$ cat config.mk
export PLATFORM = asap7
export DESIGN_NAME = mux2to1_arbiter
export DESIGN_NICKNAME = d
export VERILOG_FILES = /design/src/rtl/mux2to1_arbiter.sv
export SDC_FILE = /design/constraint.sdc
export NUM_CORES = 1
export LEC_CHECK = 0
export BUFFER_PORTS_ARGS = -buffer_cell BUFx4_ASAP7_75t_R
export CAP_MARGIN = 20
export CORE_ASPECT_RATIO = 1.75
export CORE_MARGIN = 2.5
export CORE_UTILIZATION = 32
export CORNER = BC
export DETAILED_ROUTE_END_ITERATION = 8
export GPL_TIMING_DRIVEN = 0
export PLACE_DENSITY = 0.65
export RECOVER_POWER = 100
export SLEW_MARGIN = 20
export SYNTH_ARGS = -nofsm -noshare
export SYNTH_HDL_FRONTEND = slang
export SYNTH_SLANG_ARGS = --single-unit
$ cat constraint.sdc
# times in ps, capacitances in fF
create_clock -name clk -period 210 [get_ports clk]
set_input_delay 31.5 -clock clk [delete_from_list [all_inputs] [get_ports clk]]
set_output_delay 31.5 -clock clk [all_outputs]
set_load 0.5 [all_outputs]
$ cat src/rtl/mux2to1_arbiter.sv
// Round-robin arbiter sharing one registered SIZE-bit output channel between two
// valid/ready requesters; drives the shared 2:1 mux select and tags each word with its source.
module mux2to1_arbiter #(
  parameter int SIZE = 16
) (
  input  logic            clk,
  input  logic            rst,
  input  logic            req0_valid,
  input  logic [SIZE-1:0] req0_data,
  output logic            req0_ready,
  input  logic            req1_valid,
  input  logic [SIZE-1:0] req1_data,
  output logic            req1_ready,
  output logic            switch,
  output logic            out_valid,
  output logic [SIZE-1:0] out_data,
  output logic            out_src,
  input  logic            out_ready
);

  typedef enum logic {EMPTY = 1'b0, FULL = 1'b1} state_e;

  state_e          state_q, state_d;
  logic            last_q, last_d;
  logic [SIZE-1:0] data_q, data_d;
  logic            src_q, src_d;

  logic            any_req, g, can_load, load;
  logic [SIZE-1:0] mux_data;

  // A draining register may reload in the same cycle, keeping 1 word/cycle.
  always_comb begin
    any_req  = req0_valid | req1_valid;
    g        = (req0_valid & req1_valid) ? ~last_q : req1_valid;
    can_load = (state_q == EMPTY) | out_ready;
    load     = can_load & any_req;
  end

  assign mux_data = switch ? req1_data : req0_data;

  always_ff @(posedge clk or posedge rst) begin
    if (rst) begin
      state_q <= EMPTY;
      last_q  <= 1'b1;
      data_q  <= '0;
      src_q   <= 1'b0;
    end else begin
      state_q <= state_d;
      last_q  <= last_d;
      data_q  <= data_d;
      src_q   <= src_d;
    end
  end

  always_comb begin
    state_d = state_q;
    last_d  = last_q;
    data_d  = data_q;
    src_d   = src_q;
    if (load) begin
      state_d = FULL;
      data_d  = mux_data;
      src_d   = g;
      last_d  = g;
    end else if ((state_q == FULL) && out_ready) begin
      state_d = EMPTY;
    end
  end

  // Readies are masked while reset is held so nothing appears accepted.
  always_comb begin
    switch     = any_req ? g : last_q;
    req0_ready = ~rst & can_load & req0_valid & ~g;
    req1_ready = ~rst & can_load & req1_valid & g;
    out_valid  = (state_q == FULL);
    out_data   = data_q;
    out_src    = src_q;
  end

endmodule

==> results of run 1 <==
-- state kept, by name, summed over array words and instances (netlist names) --
| signal | count |
|---|---|
| out_src | 1 |
| last_q | 1 |
| out_valid | 1 |
| out_data | 16 |
-- final timing paths --
path | from | cells past startpoint | to
max in group asynchronous | rst | 2 | last_q
worst min register to register | out_src | 2 | out_src
min in group clk | req0_valid | 2 | out_valid
worst max-delay path | last_q | 4 | req0_ready
worst min-delay path | rst | 2 | out_data[2]
worst max register to register | last_q | 6 | out_data[3]
-- power by group through the flow --
stage | logic [W] | registers (W) | clock network [W]
after global placement | 0.000242 | 0.000183 | 0
after CTS | 0.000242 | 0.000179 | 0.0000960
after floorplan | 0.000152 | 0.000181 | 0
final | 0.000239 | 0.000179 | 0.0000934
after detailed placement | 0.000243 | 0.000183 | 0
after global routing | 0.000253 | 0.000181 | 0.0000997
-- cell usage in the layout (no fill, tap or decap) --
master / instances
DFFASRHQNx1: 19
OA21x2: 19
NAND2x1: 18
BUFx4: 57
OA31x2: 16
BUFx3: 3
OAI22x1: 1
NOR2x1: 3
AO21x1: 1
INVx2: 1
BUFx2: 7
BUFx12: 1
AND3x1: 17
OA211x2: 1
AND2x2: 1
OR3x1: 1
OR2x2: 1
TIEHIx1: 19
BUFx6f: 2
NAND2x2: 1
INVx1: 19
-- kinds of logic after synthesis --
kind of cell	after synthesis	synth area share, %
flops	19	38.8
compound gates	38	31.2
simple gates	42	20.1
buf+inv	29	9.73
other cells	1	0.235
-- area by class of cell --
| cell class | count | area share [%] |
|---|---|---|
| Tie cell | 19 | 3.00 |
| Inverter | 20 | 3.22 |
| Multi-Input combinational cell | 80 | 34.4 |
| Timing Repair Buffer | 59 | 21.6 |
| Buffer | 7 | 2.48 |
| Sequential cell | 19 | 26.0 |
| Clock buffer | 4 | 1.63 |
| Tap cell | 72 | 7.59 |
-- metal layers --
metal  wire length [um]  vias up  track usage [%]
M2                  135      743             5.40
M3                  206       85             6.76
M4                   68       44             3.02
M1                    -      569                -
M5                   71        0             3.13
M7                    0        -                0
M6                    0        0                0
-- per-stage QoR --
step	std cells	area (sq um)	worst slack, ps
after floorplan	147	19.4	57.6
after global placement	276	27.3	8.02
after detailed placement	276	27.3	7.93
after CTS	279	27.6	2.70
after global routing	280	27.7	3.89
final	280	27.7	11.8
-- worst register-to-register path, stage by stage (launching register included) --
cell	delay, ps
DFFASRHQNx1	45
BUFx6f	17
BUFx2	14
NOR2x1	19
BUFx2	30
OA21x2	23
OA31x2	18
-- what timing repair did --
action                                  in CTS  in global routing
gates resized for setup                      0                  1
setup buffers                                0                  2
endpoints found under the setup margin       1                  2
==> metrics.txt, run 1 <==
status completed; Die Y-Extent 15.1 um; most common cell in the synthesized netlist INVx1; antenna-violating nets left 0; Area growth, synth to finish 48.9%; # port buffers 57; crit start category flip-flop; R2R setup slack 30 ps; largest cells by area after synthesis DFFASRHQNx1, OA31x2, OA21x2, NAND2x1, AND3x1; vias per cell 5.15; global placer's final weighted congestion 0.508; CP bufs+invs 2; Tcrit/Tclk final 94.4%; synthesis-stage register bit count 19; Initial Util 33.7%; largest area contributor in the netlist DFFASRHQNx1; top-area cell type share of the netlist area 38.8%; Sw Ratio 29.8%; static leakage 14.4 nW; ratio of cells with drive above 1 in the final layout 52.9%; Power, Total 0.000512 W; largest net degree at the start of global routing 22; Synth top cells by count INVx1, DFFASRHQNx1, OA21x2; Final nets 246; CTS Buffer Depth 2; worst hold slack 11.9 ps; Tot GR Track Use 3.67%; Routed wire per std cell 1.72 um; Tmin final 198 ps; chip width 10.8 um; CTS clk-pin slew, worst paths 25 ps; final setup TNS 0 ps; PD cells 18500 mW/mm^2; CTS Root Cell BUFx2; switching power 0.000153 W; Internal Power 0.000359 W; Slew Limit Headroom 79.2%; crit path kind reg2out; core area 55.1 sq um; # rows 36; sequential standard cell area 7.20 sq um; post-DP HPWL 417 um; combinational share of power 46.8%; routed vias 1441; Cells after Synth 129; io pins 58; Worst VDD drop 5.93 mV; Pre-Repair DR Iteration Count 2; RSZ-0062 raised after global routing false; initial drt markers 21; full die area 162 sq um; WP data required 179 ps; final hold vios 0; crit path max fanout 19; cts hold-fix bufs 0; share of total power in the clock network 18.3%; Slew Viols, Final 0; final core occ 50.2%; ys async rst share 100%; worst-margin pin slew 66.7 ps; Post-Syn Area 18.6 sq um; fmax 5050 MHz; first-pass GRT wire length 747 um; clk_skew 3.06 ps; vias in the first global route 1507; Fill cells 326; TritonCTS clock tree done; Num CTS Buffers 3; power share of the sequential group 35.0%; Critical Path AT 167 ps; slowest CP cell DFFASRHQNx1; htree depth 1; Distinct cells, synth 18; setup violators final 0; Seq/Total Area, Yosys 38.8%; Skew-Pair Late Insertion Delay 34 ps; DRC Markers 0; clk sink count 19; Antenna Cells 0; area taken by multi-input logic gates 9.52 sq um; syn_area_per_cell 0.144 sq um; final wirelength 481 um; YS warnings 1; family with the most delay on the worst path simple AND/OR/NAND/NOR gates; CP peak stage delay 45 ps; Crit. End Element primary output; prevailing post-synth register cell DFFASRHQNx1; grt total ovfl 0; worst hold path class in2async; Max-cap violations 0; crit path cell chain BUFx6f -> NAND2x2 -> AND3x1 -> BUFx4
(Power assumes the default switching activity.)
==> inputs of run 2 (changes only) <==
--- a/config.mk
+++ b/config.mk
@@ -9,11 +9,11 @@
 export CAP_MARGIN = 20
 export CORE_ASPECT_RATIO = 1.75
 export CORE_MARGIN = 2.5
-export CORE_UTILIZATION = 32
+export CORE_UTILIZATION = 40
 export CORNER = BC
 export DETAILED_ROUTE_END_ITERATION = 8
 export GPL_TIMING_DRIVEN = 0
-export PLACE_DENSITY = 0.65
+export PLACE_DENSITY = 0.76
 export RECOVER_POWER = 100
 export SLEW_MARGIN = 20
 export SYNTH_ARGS = -nofsm -noshare
==> metrics.txt, run 2 (synthesis gave the netlist of run 1 again) <==
status completed; crit path to req0_ready; first-pass GRT wire length 785 um (+5.1%); # port buffers 57 (unchanged); cell count along the critical path 4 (unchanged); share of total power in the clock network 18.5% (+0.2 points); vias per cell 5.32 (+3.4%); most common cell after layout, fill and taps aside BUFx4; Placed Area 27.0 sq um (-0.86%); Slew Viols, Final 0 (unchanged); static leakage 14.3 nW (-0.11%); final setup TNS 0 ps (unchanged); crit path kind reg2out; Critical Path AT 170 ps (+4 ps); routed vias 1448 (+0.49%); Num CTS Buffers 3 (unchanged); max reg flops 16 (unchanged); Min-Delay Path Depth 2; reg2reg path depth 6 (unchanged); Internal Power 0.000359 W (about the same); gr busiest metal M3; Skew-Pair Late Insertion Delay 34 ps (about the same); full die area 142 sq um (-12%); GR Util M4 3.41% (+0.40 points); R2R setup slack 31 ps (about the same); cts hold-fix bufs 0 (unchanged); Max-cap violations 0 (unchanged); r2r endpoint out_data[15]; CTS Root Cell BUFx2; Die Y-Extent 14.0 um (-7.1%); core area 43.9 sq um (-20%); TritonCTS clock tree done; Sw Ratio 30.3% (+0.50 points); worst hold slack 22.0 ps (+10.1 ps); RSZ-0062 raised after global routing false; crit path max fanout 19 (unchanged); Area growth, synth to finish 47.6%; vias in the first global route 1553 (+3.1%); critical path launch point last_q; grt total ovfl 0 (unchanged); worst-margin pin slew 127 ps (+60.4 ps); Tot GR Track Use 4.40% (+0.72 points); crit start category flip-flop; Tcrit/Tclk final 96.1% (+1.7 points); post-DP HPWL 430 um (+3.1%); Pre-Repair DR Iteration Count 4 (+2); post-route non-filler standard cell count 272 (-2.9%); family with the most delay on the worst path simple AND/OR/NAND/NOR gates; initial drt markers 22 (+4.8%); Final nets 246 (unchanged); Final Cell Area 27.4 sq um (-0.90%); Tmin final 202 ps (+3.54 ps); commonest cells after routing, fill and taps aside BUFx4, INVx1, OA21x2, DFFASRHQNx1, TIEHIx1; clk_skew 1.75 ps (-1.31 ps); CP peak stage delay 46 ps (about the same); combinational share of power 46.7% (about the same); M3 Resource Use GR 8.00% (+1.2 points); # rows 32 (-11%); M2 Use GR 6.71% (+1.3 points); io pins 58 (unchanged); reg2reg start last_q; PD cells 18800 mW/mm^2 (+1.7%); worst hold path class in2reg; Routed wire per std cell 1.85 um (+7.6%); Antenna Cells 0 (unchanged); htree depth 1 (unchanged); fmax 4960 MHz (-1.8%); slowest CP cell DFFASRHQNx1; switching power 0.000156 W (+2.5%); Worst VDD drop 6.90 mV (+16%); Post-Place Cells 268 (-2.9%); global placer's final weighted congestion 0.543 (+7.0%); final wirelength 503 um (+4.6%); ratio of cells with drive above 1 in the final layout 52.4% (-0.48 points); CTS clk-pin slew, worst paths 24 ps (about the same); Crit. End Element primary output; chip width 10.2 um (-5.7%); final hold vios 0 (unchanged); setup violators final 0 (unchanged); CP bufs+invs 2 (unchanged); CTS Buffer Depth 2 (unchanged); DRC Markers 0 (unchanged); crit path cell chain BUFx6f -> NAND2x2 -> AND3x1 -> BUFx4; WP data required 179 ps (about the same); power share of the sequential group 34.8% (-0.2 points); clk sink count 19 (unchanged); Initial Util 42.4% (+8.6 points); Slew Limit Headroom 60.3% (-19 points); antenna-violating nets left 0 (unchanged); largest net degree at the start of global routing 22 (unchanged)
-- run 2: per-layer routing --
layer	routed length, um	part of all wire [%]
M2	134	27
M3	227	45
M4	74	15
M5	66	13
M6	0	0
M7	0	0
-- run 2: power groups by stage --
stage / registers (W) / logic (W) / clock network [W]
after floorplan: 0.000181 / 0.000152 / 0
after global placement: 0.000183 / 0.000240 / 0
after detailed placement: 0.000183 / 0.000243 / 0
after CTS: 0.000180 / 0.000242 / 0.0000963
after global routing: 0.000182 / 0.000254 / 0.000100
final: 0.000180 / 0.000241 / 0.0000955
-- run 2: metrics by stage --
| stage | power (W) | utilization, % | worst slack, ps |
|---|---|---|---|
| 6_report | 0.000516 | 62.5 | 8.28 |
| 5_1_grt | 0.000535 | 62.5 | 1.11 |
| 4_1_cts | 0.000518 | 62.5 | 3.47 |
| 3_5_place_dp | 0.000426 | 61.7 | 8.71 |
| 3_3_place_gp | 0.000423 | 61.7 | 9.26 |
| 2_1_floorplan | 0.000333 | - | 57.6 |
-- run 2: worst register-to-register path, stage by stage (launching register included) --
cell         delay (ps)
DFFASRHQNx1          46
BUFx6f               18
BUFx2                14
NOR2x1               19
BUFx2                30
OA21x2               22
OA31x2               18
-- run 2: repair_timing --
action | in CTS | in global routing
setup buffers | 0 | 2
setup endpoints to repair | 1 | 1
gates resized for setup | 0 | 0
endpoints found under the hold margin | 0 | 0
-- run 2: cell type report --
cell class                 instances  area (sq um)
fill                             245          16.4
multi-input combinational         80          9.52
sequential                        19          7.20
timing repair buffer              59          5.98
tap                               64          1.87
inverter                          20         0.875
tie                               19         0.831
buffer                             7         0.685
clock buffer                       4         0.452
-- run 2: worst min path at each step --
stage               start        end  slack, ps
4_1_cts        req0_valid  out_valid         21
3_5_place_dp      out_src    out_src         49
2_1_floorplan  req0_valid  out_valid         39
5_1_grt        req0_valid  out_valid         21
3_3_place_gp      out_src    out_src         49
6_report       req0_valid  out_valid         22
==> inputs of run 3 (changes only) <==
--- a/config.mk
+++ b/config.mk
@@ -9,11 +9,11 @@
 export CAP_MARGIN = 20
 export CORE_ASPECT_RATIO = 1.75
 export CORE_MARGIN = 2.5
-export CORE_UTILIZATION = 40
+export CORE_UTILIZATION = 34
 export CORNER = BC
 export DETAILED_ROUTE_END_ITERATION = 8
 export GPL_TIMING_DRIVEN = 0
-export PLACE_DENSITY = 0.76
+export PLACE_DENSITY = 0.68
 export RECOVER_POWER = 100
 export SLEW_MARGIN = 20
 export SYNTH_ARGS = -nofsm -noshare
==> metrics.txt, run 3 (synthesis gave the netlist of run 1 again) <==
# rows 35 (+9.4%); WP data required 179 ps (about the same); chip width 10.6 um (+4.3%); CTS clk-pin slew, worst paths 27 ps (+3 ps); Area growth, synth to finish 47.8%; Power, Total 0.000488 W (-5.4%); CTS Root Cell BUFx2; post-route non-filler standard cell count 278 (+2.2%); vias in the first global route 1423 (-8.4%); static leakage 14.2 nW (-1.0%); core area 52.1 sq um (+19%); final setup TNS 0 ps (unchanged); setup violators final 0 (unchanged); global placer's final weighted congestion 0.539 (-0.79%); Worst VDD drop 6.51 mV (-5.7%); routed vias 1394 (-3.7%); RSZ-0062 raised after global routing false; Antenna Cells 0 (unchanged); Num CTS Buffers 3 (unchanged); routed length on M3 215 um (-5.3%); Pre-Repair DR Iteration Count 3 (-1); sequential standard cell area 7.20 sq um (unchanged); full die area 156 sq um (+10%); Final nets 246 (unchanged); clk_skew 3.34 ps (+1.59 ps); Critical Path AT 170 ps (about the same); Initial Util 35.7% (-6.7 points); vias per cell 5.01 (-5.8%); worst hold slack 8.90 ps (-13.1 ps); Tot GR Track Use 3.88% (-0.51 points); status completed; TritonCTS clock tree done; crit path kind reg2out; worst-margin pin slew 68.7 ps (-58.4 ps); DRC Markers 0 (unchanged); grt total ovfl 0 (unchanged); Die Y-Extent 14.8 um (+5.4%); CTS Buffer Depth 2 (unchanged); cts hold-fix bufs 0 (unchanged); htree depth 1 (unchanged); worst hold path class in2async; commonest cells after routing, fill and taps aside BUFx4, INVx1, OA21x2, DFFASRHQNx1, TIEHIx1; antenna-violating nets left 0 (unchanged); Post-Place Cells 274 (+2.2%); Routed wire per std cell 1.77 um (-4.5%); critical path launch point last_q; initial drt markers 6 (-73%); reg2reg start last_q; crit path max fanout 19 (unchanged); area taken by multi-input logic gates 9.52 sq um (unchanged); post-DP HPWL 427 um (-0.77%); fmax 4970 MHz (+0.21%); max reg flops 16 (unchanged); Fill cells 306 (+25%); wl on M2 143 um (+6.7%); crit start category flip-flop; Skew-Pair Late Insertion Delay 35 ps (+2 ps); most common cell after layout, fill and taps aside BUFx4; final hold vios 0 (unchanged); clk sink count 19 (unchanged); Slew Viols, Final 0 (unchanged); io pins 58 (unchanged); # port buffers 57 (unchanged); final wirelength 491 um (-2.4%); ratio of cells with drive above 1 in the final layout 52.9% (+0.48 points); PD cells 17800 mW/mm^2 (-5.5%); largest net degree at the start of global routing 22 (unchanged); Tmin final 201 ps (-0.421 ps); Max-cap violations 0 (unchanged); first-pass GRT wire length 763 um (-2.8%); Tcrit/Tclk final 95.9% (-0.20 points); DR WL M4 84 um (+14%); Crit. End Element primary output; Slew Limit Headroom 78.5% (+18 points)
[run 3: cell types whose count changed in the layout (fill, tap and decap cells not counted), sizes merged]
cell | previous run | this run
INV | 20 | 21
BUF | 70 | 69
[run 3: power breakdown]
part           leakage [nW]  total (W)  internal (W)  switching (W)
Clock                 0.196  0.0000698     0.0000226      0.0000472
Combinational          11.7   0.000239      0.000149      0.0000905
Sequential             2.31   0.000179      0.000159      0.0000202
[run 3: final timing paths]
kind	endpoint	slack, ps	depth (start not counted)
worst max-delay path	req0_ready	9	4
min in group clk	out_valid	20	2
worst min-delay path	out_data[0]	9	2
worst min register to register	out_src	52	2
worst max register to register	out_data[13]	32	6
max in group asynchronous	last_q	163	2
[run 3: through the flow]
step / util (%) / setup WS (ps) / cell area [sq um]
final: 52.7 / 8.70 / 27.5
after global routing: 52.7 / 2.18 / 27.5
after global placement: 52.3 / 6.35 / 27.2
after detailed placement: 52.3 / 5.33 / 27.2
after CTS: 52.7 / 1.00 / 27.4
after floorplan: - / 57.6 / 19.4
[run 3: worst max-delay path, stage by stage (launching register included)]
cell and delay [ps]:
DFFASRHQNx1 46, BUFx6f 18, NAND2x2 28, AND3x1 24, BUFx4 18
[run 3: layout make-up]
class,instances,area share (%)
multi-input combinational,80,34.7
sequential,19,26.2
timing repair buffer,59,21.8
tap,70,7.43
inverter,20,3.24
tie,19,3.03
buffer,7,2.50
clock buffer,3,0.797
clock inverter,1,0.319
[run 3: layer usage]
layer  GRT usage, %  vias up  part of all wire, %
M3             7.45       81                   44
M7                0        -                    0
M1                -      569                    -
M6                0        0                    0
M2             5.82      714                   29
M5             2.30        0                  9.8
M4             3.72       30                   17
[run 3: what timing repair did]
item                                    CTS  global route
resized for setup                         0             1
endpoints found under the setup margin    1             2
setup buffers                             0             2
